===== src/rtl/vTPU_pack.sv =====
// rtl/vTPU_pack.sv - shared instruction format, opcodes and issue-queue types
package vTPU_pack;

    typedef struct packed {
        logic [7:0]  op_code;
        logic [15:0] address;
        logic [15:0] calc_length;
    } INSTRUCTION_TYPE;

    localparam logic [7:0] SYNCHRONIZE_OPCODE = 8'hFF;

    typedef enum logic {
        ISSUE,
        WAIT_IDLE
    } barrier_state_t;

    function automatic logic is_synchronize(input INSTRUCTION_TYPE instr);
        return instr.op_code == SYNCHRONIZE_OPCODE;
    endfunction

endpackage


===== src/rtl/instruction_issue_queue.sv =====
// rtl/instruction_issue_queue.sv - FWFT instruction FIFO with synchronize barrier gating issue
module instruction_issue_queue
    import vTPU_pack::*;
#(
    parameter int DEPTH              = 8,
    parameter int ALMOST_FULL_MARGIN = 1
) (
    input  logic                       clk,
    input  logic                       rst,
    input  logic                       enable,
    input  INSTRUCTION_TYPE            instruction_input,
    input  logic                       instruction_write,
    output logic                       instruction_busy,
    output INSTRUCTION_TYPE            instruction_output,
    output logic                       instruction_valid,
    input  logic                       instruction_read,
    input  logic                       units_idle,
    input  logic                       flush,
    output logic [$clog2(DEPTH+1)-1:0] occupancy,
    output logic                       overflow
);

    localparam int CNT_W = $clog2(DEPTH + 1);
    localparam int PTR_W = $clog2(DEPTH);
    localparam logic [CNT_W-1:0] FULL_LEVEL = CNT_W'(DEPTH);
    localparam logic [CNT_W-1:0] BUSY_LEVEL = CNT_W'(DEPTH - ALMOST_FULL_MARGIN);

    INSTRUCTION_TYPE mem_q [DEPTH];

    logic [CNT_W-1:0] count_q, count_d;
    logic [PTR_W-1:0] rd_ptr_q, rd_ptr_d;
    logic [PTR_W-1:0] wr_ptr_q, wr_ptr_d;
    logic             overflow_q, overflow_d;
    barrier_state_t   state_q, state_d;

    INSTRUCTION_TYPE  head;
    logic             head_barrier;
    logic             full;
    logic             push;
    logic             pop;

    assign head         = mem_q[rd_ptr_q];
    assign head_barrier = is_synchronize(head);
    assign full         = (count_q == FULL_LEVEL);

    // Flush wins over any same-cycle push or pop; a pop frees the slot a full-queue push needs.
    assign pop  = enable && !flush && instruction_read && instruction_valid;
    assign push = enable && !flush && instruction_write && (!full || pop);

    always_ff @(posedge clk) begin
        if (rst) begin
            count_q    <= '0;
            rd_ptr_q   <= '0;
            wr_ptr_q   <= '0;
            overflow_q <= 1'b0;
            state_q    <= ISSUE;
        end else begin
            count_q    <= count_d;
            rd_ptr_q   <= rd_ptr_d;
            wr_ptr_q   <= wr_ptr_d;
            overflow_q <= overflow_d;
            state_q    <= state_d;
        end
    end

    // Storage is deliberately not reset; contents only matter once counted.
    always_ff @(posedge clk) begin
        if (!rst && push) begin
            mem_q[wr_ptr_q] <= instruction_input;
        end
    end

    always_comb begin
        count_d    = count_q;
        rd_ptr_d   = rd_ptr_q;
        wr_ptr_d   = wr_ptr_q;
        overflow_d = overflow_q;
        if (enable) begin
            if (flush) begin
                count_d  = '0;
                rd_ptr_d = '0;
                wr_ptr_d = '0;
            end else begin
                if (push) wr_ptr_d = wr_ptr_q + PTR_W'(1);
                if (pop)  rd_ptr_d = rd_ptr_q + PTR_W'(1);
                case ({push, pop})
                    2'b10:   count_d = count_q + CNT_W'(1);
                    2'b01:   count_d = count_q - CNT_W'(1);
                    default: count_d = count_q;
                endcase
                if (instruction_write && full && !pop) overflow_d = 1'b1;
            end
        end
    end

    always_comb begin
        state_d = state_q;
        if (enable) begin
            if (flush) begin
                state_d = ISSUE;
            end else begin
                case (state_q)
                    ISSUE: begin
                        if ((count_q != '0) && head_barrier && !units_idle) state_d = WAIT_IDLE;
                    end
                    WAIT_IDLE: begin
                        if (units_idle || (count_q == '0) || !head_barrier) state_d = ISSUE;
                    end
                    default: state_d = ISSUE;
                endcase
            end
        end
    end

    always_comb begin
        instruction_valid  = (count_q != '0) && (!head_barrier || units_idle);
        instruction_busy   = (count_q >= BUSY_LEVEL);
        instruction_output = head;
        occupancy          = count_q;
        overflow           = overflow_q;
    end

endmodule


===== config.mk =====
export PLATFORM = ihp-sg13g2
export DESIGN_NAME = instruction_issue_queue
export DESIGN_NICKNAME = d
export VERILOG_FILES = /design/src/rtl/vTPU_pack.sv /design/src/rtl/instruction_issue_queue.sv
export SDC_FILE = /design/constraint.sdc
export NUM_CORES = 1
export LEC_CHECK = 0
export ABC_AREA = 1
export BUFFER_PORTS_ARGS = -buffer_cell sg13g2_buf_2
export CORE_MARGIN = 35
export CORE_UTILIZATION = 45
export DETAILED_ROUTE_END_ITERATION = 7
export SYNTH_ARGS = -nofsm -noshare
export SYNTH_HDL_FRONTEND = slang
export SYNTH_SLANG_ARGS = --single-unit

===== constraint.sdc =====
create_clock -name clk -period 3.65 [get_ports clk]
set_input_delay 0.365 -clock clk [delete_from_list [all_inputs] [get_ports clk]]
set_output_delay 0.365 -clock clk [all_outputs]
set_load 0.02 [all_outputs]

==> results of run 1 <==
==> power by group <==
part,internal [mW],switching (mW)
combinational,0.268,0.414
clock,2.08,1.08
sequential,5.29,0.0839
==> registers in the layout, indices dropped and copies added (netlist names), named ones only <==
signal / flops
mem_q: 320
rd_ptr_q: 3
wr_ptr_q: 3
occupancy: 4
overflow: 1
==> layout make-up <==
cell class	count	area, sq um
clock buffers	57	2390
clock inverters	1	7.26
fillers	3585	28900
inverters	138	762
multi-input cells	1216	10500
flip-flops and latches	334	16400
tie cells	334	2420
repair buffers	283	2230
==> metal layers <==
layer   track usage (%)  up-vias
Metal4           0.0236        0
Metal2             16.0     5790
Metal5                0        -
Metal1                -     7009
Metal3             12.0      155
==> synth_stat cells, drive strengths merged <==
| master | instances |
|---|---|
| nand2b | 44 |
| buf | 132 |
| o21ai | 523 |
| nand2 | 393 |
| nand3 | 40 |
| tiehi | 1 |
| nand4 | 1 |
| a21oi | 83 |
| xnor2 | 6 |
| and2 | 1 |
| nor2b | 4 |
| nand3b | 3 |
| mux2 | 32 |
| inv | 138 |
| dfrbpq | 334 |
| nor2 | 86 |
==> critical path, cell delays in order (launching register included) <==
cell and delay (ps):
dfrbpq_1 250, buf_1 170, buf_1 210, buf_1 210, nand2b_1 90, nand3_1 50
o21ai_1 60, nand2_1 60, nand2_2 60, nand2_1 50, nor2_1 60, nand2_2 50
nand4_1 190, nand2_2 70, nand2_2 60, inv_1 50, nand2_2 80, nor2_2 110
nand3_1 390, buf_1 290, buf_1 190, o21ai_1 110
==> worst max path at each step <==
stage | cells past startpoint | endpoint | slack, ps | startpoint
after floorplan | 20 | mem_q[0][0] | 1840 | flop
after global placement | 21 | mem_q[0][12] | 730 | flop
after detailed placement | 21 | mem_q[0][13] | 650 | flop
after CTS | 21 | mem_q[0][14] | 630 | flop
after global routing | 21 | mem_q[0][14] | 290 | flop
final | 21 | mem_q[0][13] | 660 | flop
==> cells by family (layout without fill, tap and decap cells) <==
logic type / Yosys count / count (layout) / share of synthesized area, %
compound gates: 606 / 606 / 18.7
simple gates: 572 / 572 / 14.9
flops: 334 / 334 / 55.8
buf+inv: 270 / 479 / 8.31
mux: 32 / 32 / 1.98
xor+xnor: 6 / 6 / 0.297
other cells: 1 / 334 / 0.0247
==> placed cells by master (no fill, tap or decap), drive strengths merged <==
master,Yosys,final
o21ai,523,523
nand2,393,393
buf,132,340
dfrbpq,334,334
tiehi,1,334
inv,138,139
nor2,86,86
a21oi,83,83
nand2b,44,44
nand3,40,40
mux2,32,32
xnor2,6,6
nor2b,4,4
nand3b,3,3
and2,1,1
nand4,1,1
==> results_tabular.tex, run 1 <==
\begin{tabular}{lr}
\hline
Metric & Value \\
\hline
\multicolumn{2}{l}{\textbf{Outcome}} \\
Outcome & finished, final reports clean \\
\multicolumn{2}{l}{\textbf{Job}} \\
Number of max-capacitance violations reported & 0 \\
\multicolumn{2}{l}{\textbf{Logic synthesis}} \\
Count of yosys warnings during synthesis & 1 \\
Proportion of synthesized chip area in sequential cells & 55.8\% \\
Cell accounting for the most synthesized area & dfrbpq\_1 \\
Yosys cell types & 24 \\
Main area contributors after synthesis & dfrbpq\_1 56\%, o21ai\_1 16\%, nand2\_1 9.6\%, a21oi\_1 2.6\%, inv\_1 2.5\% \\
Post-synthesis sequential element count & 334 \\
Mean cell area of the mapped netlist & 16.1 sq um \\
Netlist Area Pre-Place & 29300 sq um \\
Area share of the leading cell type in the synthesized netlist & 55.8\% \\
Post-synthesis cell count & 1821 \\
\multicolumn{2}{l}{\textbf{Min path}} \\
Worst hold path type & in -> reg \\
Hold Crit Start & rst \\
WHS Endpoint & occupancy[1] \\
Hold Crit Depth & 2 \\
\multicolumn{2}{l}{\textbf{STA}} \\
Period utilization & 81.8\% \\
Worst clock skew & 10.6 ps \\
Pins over their fanout limit & 0 \\
Maximum frequency from static timing analysis & 335 MHz \\
Final worst setup slack & 663 ps \\
Final-report setup violation count & 0 \\
Number of hold violations in the final report & 0 \\
Transition at the pin with the smallest max-transition slack & 446 ps \\
Fin Setup TNS & 0 ps \\
Unrepaired setup endpoints after global routing & false \\
Total count of max-transition violations in the final report & 0 \\
Clock period minus final worst setup slack & 2990 ps \\
Max transition margin & 82.2\% \\
Post-Route Hold Slack & 239 ps \\
\multicolumn{2}{l}{\textbf{Finish}} \\
Number of inserted diodes & 0 \\
Final design utilization & 54.6\% \\
Non-Filler Instances & 2363 \\
Finished layout cell area & 34700 sq um \\
Total number of nets in the final design & 2405 \\
Ratio of cells with drive above 1 in the final layout & 7.02\% \\
Post-synthesis to final-layout area growth & 18.3\% \\
\multicolumn{2}{l}{\textbf{CTS}} \\
Post CTS Setup Buffer Count & 0 \\
Cts repair resizes & 0 \\
Later-pin clock latency in the skew report & 330 ps \\
TritonCTS clock tree & built \\
Clock-pin slew on the worst setup and hold paths & 30 ps \\
Number of buffers created by CTS & 51 \\
H-tree lvl count & 3 \\
Clock sink count & 334 \\
Clk Tree Root Cell & buf\_8 \\
Count of hold buffers inserted by post-cts repair & 0 \\
Number of buffers on the longest clock path & 3 \\
\multicolumn{2}{l}{\textbf{Routing}} \\
Final wirelength & 57.4 mm \\
Routed wl Metal3 & 27.1 mm \\
Detailed-router iteration count before antenna repair & 5 \\
Vias per Instance & 5.48 \\
Iter 0 DRT Violations & 527 \\
Via Count & 13000 \\
Metal4 wirelength from detailed routing & 730 microns \\
Average wire per standard cell & 24.3 microns \\
DRC violations left & 0 \\
Routed Metal2 length & 29.6 mm \\
Top routing layer in use & Metal4 \\
Number of antenna-violating nets in the routed design & 0 \\
\multicolumn{2}{l}{\textbf{Global route}} \\
Overflow left after global routing & 0 \\
Number of global-route vias before repair & 13500 \\
First-pass GRT wire length & 89.4 mm \\
Largest net degree at the start of global routing & 9 \\
Total Routing Usage GR & 6.92\% \\
Number of antenna violations at the first check in global routing & 0 \\
\multicolumn{2}{l}{\textbf{Placed design}} \\
I/O Buffers & 93 \\
Cell count after placement & 2305 \\
Instance area after placement & 32300 sq um \\
Detailed Place HPWL & 43.9 mm \\
Gpl congestion & 0.506 \\
Post-placement setup slack & 646 ps \\
\multicolumn{2}{l}{\textbf{Power}} \\
Leak Pwr & 1970 nW \\
Power Density & 266 nW/um\^{}2 \\
Maximum vdd drop & 0.00539 V \\
Total design power & 9.22 mW \\
\multicolumn{2}{l}{\textbf{Die}} \\
Starting Density & 46.1\% \\
Die boundary height & 325 microns \\
Num rows & 66 \\
Area of the placeable core & 63600 sq um \\
Top-Level Pins & 94 \\
Number of well taps & 0 \\
Total Die Area & 106000 sq um \\
Horizontal die dimension & 325 microns \\
\multicolumn{2}{l}{\textbf{Worst setup path}} \\
FF-to-FF setup slack & 660 ps \\
Critical setup path kind & reg -> reg \\
Crit-path max FO & 8 \\
Sort of element at the start of the critical path & flop \\
Data arrival at the endpoint of the critical path & 3180 ps \\
Worst Path Required & 3840 ps \\
Critical path capture point type & flop \\
Terminus of the critical flop-to-flop path & mem\_q[0][13] \\
Worst Reg-to-Reg Cells & 21 \\
\hline
\end{tabular}
Power figures use the tool's default switching activity.
==> run 2, diff against run 1 <==
--- a/config.mk
+++ b/config.mk
@@ -10,6 +10,7 @@
 export CORE_MARGIN = 35
 export CORE_UTILIZATION = 45
 export DETAILED_ROUTE_END_ITERATION = 7
+export PLACE_DENSITY = 0.66
 export SYNTH_ARGS = -nofsm -noshare
 export SYNTH_HDL_FRONTEND = slang
 export SYNTH_SLANG_ARGS = --single-unit
==> constraint.sdc (replaced) <==
create_clock -name clk -period 2.6 [get_ports clk]
set_input_delay 0.26 -clock clk [delete_from_list [all_inputs] [get_ports clk]]
set_output_delay 0.26 -clock clk [all_outputs]
set_load 0.02 [all_outputs]
==> results_tabular.tex, run 2 (synthesis gave the netlist of run 1 again) <==
\begin{tabular}{lr}
\hline
Metric & Value \\
\hline
\multicolumn{2}{l}{\textbf{Power}} \\
Total design power & 13.0 mW (was 9.22 mW) \\
Share of total power consumed by net switching & 17.2\% (about the same) \\
Power Density & 370 nW/um\^{}2 (was 266 nW/um\^{}2) \\
Switching power of the nets & 2.24 mW (was 1.58 mW) \\
Maximum vdd drop & 0.0120 V (was 0.00539 V) \\
Sequential share of power & 58.2\% (about the same) \\
Leak Pwr & 1960 nW (was 1970 nW) \\
Clock network power share & 34.3\% (was 34.4\%) \\
Share of power burned in combinational logic & 7.5\% (was 7.4\%) \\
Internal cell power & 10.7 mW (was 7.64 mW) \\
\multicolumn{2}{l}{\textbf{STA}} \\
Pins over their fanout limit & 0 (unchanged) \\
Worst clock skew & 10.4 ps (was 10.6 ps) \\
Total count of max-transition violations in the final report & 0 (unchanged) \\
Max transition margin & 88.4\% (was 82.2\%) \\
Maximum frequency from static timing analysis & 412 MHz \\
Period utilization & 93.4\% \\
Unrepaired setup endpoints after global routing & false (unchanged) \\
Transition at the pin with the smallest max-transition slack & 290 ps (was 446 ps) \\
Fin Setup TNS & 0 ps (unchanged) \\
Number of hold violations in the final report & 0 (unchanged) \\
Final-report setup violation count & 0 (unchanged) \\
Clock period minus final worst setup slack & 2430 ps \\
\multicolumn{2}{l}{\textbf{Die}} \\
Top-Level Pins & 94 (unchanged) \\
Starting Density & 46.1\% (unchanged) \\
Area of the placeable core & 63600 sq um (unchanged) \\
Total Die Area & 106000 sq um (unchanged) \\
Num rows & 66 (unchanged) \\
Die boundary height & 325 microns (unchanged) \\
Horizontal die dimension & 325 microns (unchanged) \\
Number of well taps & 0 (unchanged) \\
\multicolumn{2}{l}{\textbf{Worst setup path}} \\
Critical path capture point type & output pin (was flop) \\
Crit-path max FO & 8 (unchanged) \\
Critical setup path kind & reg -> out (was reg -> reg) \\
Sort of element at the start of the critical path & flop (unchanged) \\
Data arrival at the endpoint of the critical path & 2170 ps (was 3180 ps) \\
Worst Path Required & 2340 ps (was 3840 ps) \\
\multicolumn{2}{l}{\textbf{Finish}} \\
Commonest cells after routing, fill and taps aside & 523 x o21ai\_1, 385 x nand2\_1, 334 x tiehi (was 523 x o21ai\_1, 387 x nand2\_1, 334 x dfrbpq\_1, 334 x tiehi, 186 x buf\_1) \\
Number of inserted diodes & 0 (unchanged) \\
Flip-flop count of the largest register, all copies and words added & 320 (unchanged) \\
Post-synthesis to final-layout area growth & 19.4\% (was 18.3\%) \\
Non-Filler Instances & 2384 (was 2363) \\
Final design utilization & 55.1\% (was 54.6\%) \\
Finished layout cell area & 35000 sq um (was 34700 sq um) \\
Total number of nets in the final design & 2426 (was 2405) \\
Register ranked first by flip-flop count & mem\_q (unchanged) \\
Ratio of cells with drive above 1 in the final layout & 8.85\% (was 7.02\%) \\
Most frequent standard cell in the layout excluding fill and tap cells & o21ai\_1 (unchanged) \\
\multicolumn{2}{l}{\textbf{Routing}} \\
Metal4 wirelength from detailed routing & 531 microns (was 730 microns) \\
Routed wl Metal3 & 27.3 mm (was 27.1 mm) \\
DRC violations left & 0 (unchanged) \\
Routed Metal2 length & 29.8 mm (was 29.6 mm) \\
Via Count & 13100 (was 13000) \\
Final wirelength & 57.7 mm (was 57.4 mm) \\
Vias per Instance & 5.51 (was 5.48) \\
Iter 0 DRT Violations & 600 (was 527) \\
Average wire per standard cell & 24.2 microns (was 24.3 microns) \\
Detailed-router iteration count before antenna repair & 4 (was 5) \\
Number of antenna-violating nets in the routed design & 0 (unchanged) \\
\multicolumn{2}{l}{\textbf{Placed design}} \\
Detailed Place HPWL & 43.7 mm (was 43.9 mm) \\
Instance area after placement & 32600 sq um (was 32300 sq um) \\
Cell count after placement & 2323 (was 2305) \\
Gpl congestion & 0.504 (was 0.506) \\
I/O Buffers & 93 (unchanged) \\
\multicolumn{2}{l}{\textbf{Global route}} \\
Total Routing Usage GR & 6.88\% (was 6.92\%) \\
Metal2 Use GR & 15.8\% (was 16.0\%) \\
Number of global-route vias before repair & 13500 (about the same) \\
Overflow left after global routing & 0 (unchanged) \\
Number of antenna violations at the first check in global routing & 0 (unchanged) \\
GR Util Metal4 & 0\% (was 0.0236\%) \\
Metal3 routing resource usage after global routing & 12.1\% (was 12.0\%) \\
Most crowded layer after global routing & Metal2 (unchanged) \\
First-pass GRT wire length & 89.2 mm (was 89.4 mm) \\
Largest net degree at the start of global routing & 9 (unchanged) \\
\multicolumn{2}{l}{\textbf{Outcome}} \\
Outcome & finished, final reports clean (unchanged) \\
\multicolumn{2}{l}{\textbf{CTS}} \\
H-tree lvl count & 3 (unchanged) \\
Number of buffers on the longest clock path & 3 (unchanged) \\
Number of buffers created by CTS & 51 (unchanged) \\
Clk Tree Root Cell & buf\_8 (unchanged) \\
Clock sink count & 334 (unchanged) \\
TritonCTS clock tree & built (unchanged) \\
Count of hold buffers inserted by post-cts repair & 0 (unchanged) \\
Clock-pin slew on the worst setup and hold paths & 30 ps (about the same) \\
Later-pin clock latency in the skew report & 320 ps (was 330 ps) \\
\multicolumn{2}{l}{\textbf{Job}} \\
Number of max-capacitance violations reported & 0 (unchanged) \\
\multicolumn{2}{l}{\textbf{Min path}} \\
Worst hold path type & in -> reg (unchanged) \\
\hline
\end{tabular}
run 2: cell count changes in the layout (fill, tap and decap cells not counted):
cell	delta
buf_2	+29
buf_1	-21
buf_4	+11
buf_8	+2
nand2_1	-2
nand2_2	+2
dfrbpq_1	-1
dfrbpq_2	+1
run 2: worst max-delay path: stages (launching register included):
cell and delay (ps):
dfrbpq_2 220, inv_4 70, buf_1 160, buf_2 170, buf_2 150, buf_2 160, buf_2 160, buf_1 150
buf_1 160, a21oi_1 90, o21ai_1 50, o21ai_1 60, mux2_1 130, buf_2 100
run 2: final timing paths:
kind,startpoint,to,slack [ps],depth (start not counted)
worst max-delay path,flop,instruction_output[12],170,13
worst max register to register,flop,mem_q[4][24],200,19
worst min register to register,mem_q[3][13],mem_q[3][13],290,2
worst min-delay path,rst,occupancy[2],120,2
run 2: area by class of cell:
class | count | area (sq um)
fill | 3583 | 28600
inverter | 138 | 762
sequential | 334 | 16400
clock buffer | 57 | 2390
timing repair buffer | 304 | 2550
clock inverter | 1 | 7.26
tie | 334 | 2420
multi-input combinational | 1216 | 10500
run 2: power by group through the flow:
stage                     Clock [mW]  Sequential [mW]  Combinational, mW
final                           4.44             7.54              0.972
after global routing            4.67             7.57               1.10
after CTS                       4.50             7.55              0.981
after detailed placement           0             7.60              0.973
after global placement             0             7.60              0.957
after floorplan                    0             7.55              0.653
run 2: what timing repair did:
item | in CTS | in global routing
pin swaps | 0 | 1
gates resized for setup | 3 | 14
setup buffers | 0 | 3
endpoints found under the setup margin | 3 | 242
run 2: routing by layer:
metal	vias to the layer above	part of all wire (%)
Metal5	-	0
Metal4	0	0.92
Metal3	110	47
Metal2	5970	52
Metal1	7050	-
run 2: per-stage QoR:
stage	hold WS (ps)	setup slack, ps
after detailed placement	280	34.0
final	118	173
after CTS	92.9	5.92
after floorplan	265	789
after global routing	93.2	3.89
after global placement	277	132
==> run 3, diff against run 2 <==
--- a/config.mk
+++ b/config.mk
@@ -5,12 +5,11 @@
 export SDC_FILE = /design/constraint.sdc
 export NUM_CORES = 1
 export LEC_CHECK = 0
-export ABC_AREA = 1
 export BUFFER_PORTS_ARGS = -buffer_cell sg13g2_buf_2
 export CORE_MARGIN = 35
 export CORE_UTILIZATION = 45
 export DETAILED_ROUTE_END_ITERATION = 7
-export PLACE_DENSITY = 0.66
+export PLACE_DENSITY = 0.67
 export SYNTH_ARGS = -nofsm -noshare
 export SYNTH_HDL_FRONTEND = slang
 export SYNTH_SLANG_ARGS = --single-unit
==> results_tabular.tex, run 3 <==
\begin{tabular}{lr}
\hline
Metric & Value \\
\hline
\multicolumn{2}{l}{\textbf{STA}} \\
Final-report setup violation count & 0 (unchanged) \\
Number of hold violations in the final report & 0 (unchanged) \\
Transition at the pin with the smallest max-transition slack & 493 ps (was 290 ps) \\
Max transition margin & 80.3\% (was 88.4\%) \\
Total count of max-transition violations in the final report & 0 (unchanged) \\
Clock period minus final worst setup slack & 2390 ps (was 2430 ps) \\
Unrepaired setup endpoints after global routing & false (unchanged) \\
Maximum frequency from static timing analysis & 418 MHz (was 412 MHz) \\
Worst clock skew & 12.8 ps (was 10.4 ps) \\
Pins over their fanout limit & 0 (unchanged) \\
Period utilization & 92.1\% (was 93.4\%) \\
Fin Setup TNS & 0 ps (unchanged) \\
\multicolumn{2}{l}{\textbf{Global route}} \\
Metal2 Use GR & 14.1\% (was 15.8\%) \\
Number of global-route vias before repair & 9850 (was 13500) \\
Total Routing Usage GR & 6.14\% (was 6.88\%) \\
GR Util Metal4 & 0.0491\% (was 0\%) \\
Overflow left after global routing & 0 (unchanged) \\
Most crowded layer after global routing & Metal2 (unchanged) \\
Number of antenna violations at the first check in global routing & 0 (unchanged) \\
Largest net degree at the start of global routing & 9 (unchanged) \\
Metal3 routing resource usage after global routing & 10.7\% (was 12.1\%) \\
First-pass GRT wire length & 73.8 mm (was 89.2 mm) \\
\multicolumn{2}{l}{\textbf{Finish}} \\
Most frequent standard cell in the layout excluding fill and tap cells & mux2\_1 (was o21ai\_1) \\
Post-synthesis to final-layout area growth & 18.2\% (was 19.4\%) \\
Flip-flop count of the largest register, all copies and words added & 320 (unchanged) \\
Non-Filler Instances & 1474 (was 2384) \\
Commonest cells after routing, fill and taps aside & 364 x mux2\_1, 334 x dfrbpq\_1, 334 x tiehi (was 523 x o21ai\_1, 385 x nand2\_1, 334 x tiehi) \\
Total number of nets in the final design & 1516 (was 2426) \\
Register ranked first by flip-flop count & mem\_q (unchanged) \\
Number of inserted diodes & 0 (unchanged) \\
Final design utilization & 54.5\% (was 55.1\%) \\
Ratio of cells with drive above 1 in the final layout & 13.8\% (was 8.85\%) \\
\multicolumn{2}{l}{\textbf{CTS}} \\
Number of buffers created by CTS & 51 (unchanged) \\
Clock sink count & 334 (unchanged) \\
Later-pin clock latency in the skew report & 330 ps (was 320 ps) \\
Count of hold buffers inserted by post-cts repair & 0 (unchanged) \\
Clk Tree Root Cell & buf\_8 (unchanged) \\
Clock-pin slew on the worst setup and hold paths & 30 ps (about the same) \\
Number of buffers on the longest clock path & 3 (unchanged) \\
TritonCTS clock tree & built (unchanged) \\
H-tree lvl count & 3 (unchanged) \\
Post CTS Setup Buffer Count & 0 (unchanged) \\
\multicolumn{2}{l}{\textbf{Power}} \\
Power Density & 373 nW/um\^{}2 (was 370 nW/um\^{}2) \\
Total design power & 12.6 mW (was 13.0 mW) \\
Maximum vdd drop & 0.00605 V (was 0.0120 V) \\
Leak Pwr & 1990 nW (was 1960 nW) \\
\multicolumn{2}{l}{\textbf{Die}} \\
Area of the placeable core & 61800 sq um (was 63600 sq um) \\
Top-Level Pins & 94 (unchanged) \\
Num rows & 65 (was 66) \\
Horizontal die dimension & 322 microns (was 325 microns) \\
Starting Density & 46.1\% (about the same) \\
Total Die Area & 103000 sq um (was 106000 sq um) \\
Die boundary height & 322 microns (was 325 microns) \\
Number of well taps & 0 (unchanged) \\
\multicolumn{2}{l}{\textbf{Logic synthesis}} \\
Cell accounting for the most synthesized area & dfrbpq\_1 (unchanged) \\
Area share of the leading cell type in the synthesized netlist & 57.4\% (was 55.8\%) \\
Yosys cell types & 33 (was 24) \\
Mean cell area of the mapped netlist & 28.3 sq um (was 16.1 sq um) \\
Most frequent cell after synthesis & mux2\_1 (was o21ai\_1) \\
Main area contributors after synthesis & dfrbpq\_1 57\%, mux2\_1 23\%, mux4\_1 11\%, buf\_1 1.8\%, buf\_16 1.4\% (was dfrbpq\_1 56\%, o21ai\_1 16\%, nand2\_1 9.6\%, a21oi\_1 2.6\%, inv\_1 2.5\%) \\
Netlist Area Pre-Place & 28500 sq um (was 29300 sq um) \\
List of most frequent post-synthesis cells & 364 x mux2\_1, 334 x dfrbpq\_1, 80 x mux4\_1, 71 x buf\_1, 18 x buf\_2 (was 523 x o21ai\_1, 387 x nand2\_1, 334 x dfrbpq\_1, 136 x inv\_1, 85 x nor2\_1) \\
Post-synthesis sequential element count & 334 (unchanged) \\
Post-synthesis cell count & 1006 (was 1821) \\
Proportion of synthesized chip area in sequential cells & 57.4\% (was 55.8\%) \\
Count of yosys warnings during synthesis & 1 (unchanged) \\
Post-synth top flop & dfrbpq\_1 (unchanged) \\
\multicolumn{2}{l}{\textbf{Routing}} \\
Detailed-router iteration count before antenna repair & 4 (unchanged) \\
Iter 0 DRT Violations & 285 (was 600) \\
Average wire per standard cell & 32.9 microns (was 24.2 microns) \\
Number of antenna-violating nets in the routed design & 0 (unchanged) \\
Final wirelength & 48.5 mm (was 57.7 mm) \\
Via Count & 8602 (was 13100) \\
Vias per Instance & 5.84 (was 5.51) \\
DRC violations left & 0 (unchanged) \\
\multicolumn{2}{l}{\textbf{Worst setup path}} \\
FF-to-FF setup slack & 220 ps (was 200 ps) \\
Terminus of the critical flop-to-flop path & mem\_q[5][0] (was mem\_q[4][24]) \\
Critical setup path kind & reg -> out (unchanged) \\
Data arrival at the endpoint of the critical path & 2130 ps (was 2170 ps) \\
Worst Path Required & 2340 ps (about the same) \\
Sort of element at the start of the critical path & flop (unchanged) \\
Worst Reg-to-Reg Cells & 11 (was 19) \\
Critical path capture point type & output pin (unchanged) \\
Crit-path max FO & 8 (unchanged) \\
\multicolumn{2}{l}{\textbf{Min path}} \\
Hold Crit Start & instruction\_input[20] (was rst) \\
WHS Endpoint & mem\_q[3][20] (was occupancy[2]) \\
Worst hold path type & in -> reg (unchanged) \\
Hold Crit Depth & 2 (unchanged) \\
\multicolumn{2}{l}{\textbf{Placed design}} \\
Gpl congestion & 0.507 (was 0.504) \\
I/O Buffers & 93 (unchanged) \\
Detailed Place HPWL & 36.0 mm (was 43.7 mm) \\
Cell count after placement & 1416 (was 2323) \\
\multicolumn{2}{l}{\textbf{Job}} \\
Number of max-capacitance violations reported & 0 (unchanged) \\
\multicolumn{2}{l}{\textbf{Outcome}} \\
Outcome & finished, final reports clean (unchanged) \\
\hline
\end{tabular}
[run 3: cell types whose count changed in the layout (fill, tap and decap cells not counted), sizes merged, moves of 7 or more]
cell,delta
a21oi,-69
nor4,+7
buf,-113
mux4,+80
nor2,-73
mux2,+333
o21ai,-517
nand2,-375
nand3,-32
nor3,+9
nand2b,-41
inv,-128
[run 3: cell families after synthesis]
kind of cell / Yosys count / share of synthesized area [%]
simple gates: 75 / 2.43
buf+inv: 124 / 5.23
compound gates: 25 / 0.840
other cells: 1 / 0.0255
flops: 334 / 57.4
mux: 445 / 33.9
xor+xnor: 2 / 0.102
[run 3: worst max-delay path by stage]
stage               startpoint                endpoint  slack [ps]  cells after the start
CTS                       flop  instruction_output[18]           6                      7
global placement          flop  instruction_output[15]         140                      7
finish                    flop  instruction_output[18]         210                      7
global route              flop            mem_q[0][36]          20                     11
floorplan                 flop             mem_q[5][0]         660                     14
detailed placement        flop  instruction_output[15]         150                      7
[run 3: report_power, final]
group	internal (mW)	switching (mW)	total (mW)
clock network	2.92	1.51	4.44
registers	7.26	0.0833	7.35
logic	0.409	0.379	0.788
total	10.6	1.98	12.6
[run 3: routing by layer]
metal | vias up | wire (microns)
Metal2 | 3910 | 25300
Metal5 | - | 0
Metal4 | 0 | 303
Metal3 | 55 | 22900
Metal1 | 4637 | -
[run 3: critical path, cell delays in order, from the launching register on]
cell      delay, ps
dfrbpq_1        270
buf_1           270
buf_1           300
buf_1           300
buf_1           250
mux4_1          190
mux2_1          130
buf_2           110
[run 3: area by class of cell]
class	instances	area [sq um]
clock buffers	57	2390
clock inverters	1	7.26
fillers	3129	28100
inverters	10	54.4
multi-input cells	547	10600
flip-flops and latches	334	16400
tie cells	334	2420
repair buffers	191	1800
[run 3: timing repair]
item / in CTS / in global routing
pin swaps: 0 / 0
endpoints found under the setup margin: 14 / 10
gates resized for setup: 4 / 3
[run 3: stage by stage]
stage	cell area [sq um]	hold WS, ps	setup WS (ps)
after floorplan	30900	295	660
after global placement	31300	301	136
after detailed placement	31300	296	149
after CTS	33700	157	6.49
after global routing	33700	154	15.5
final	33700	186	205
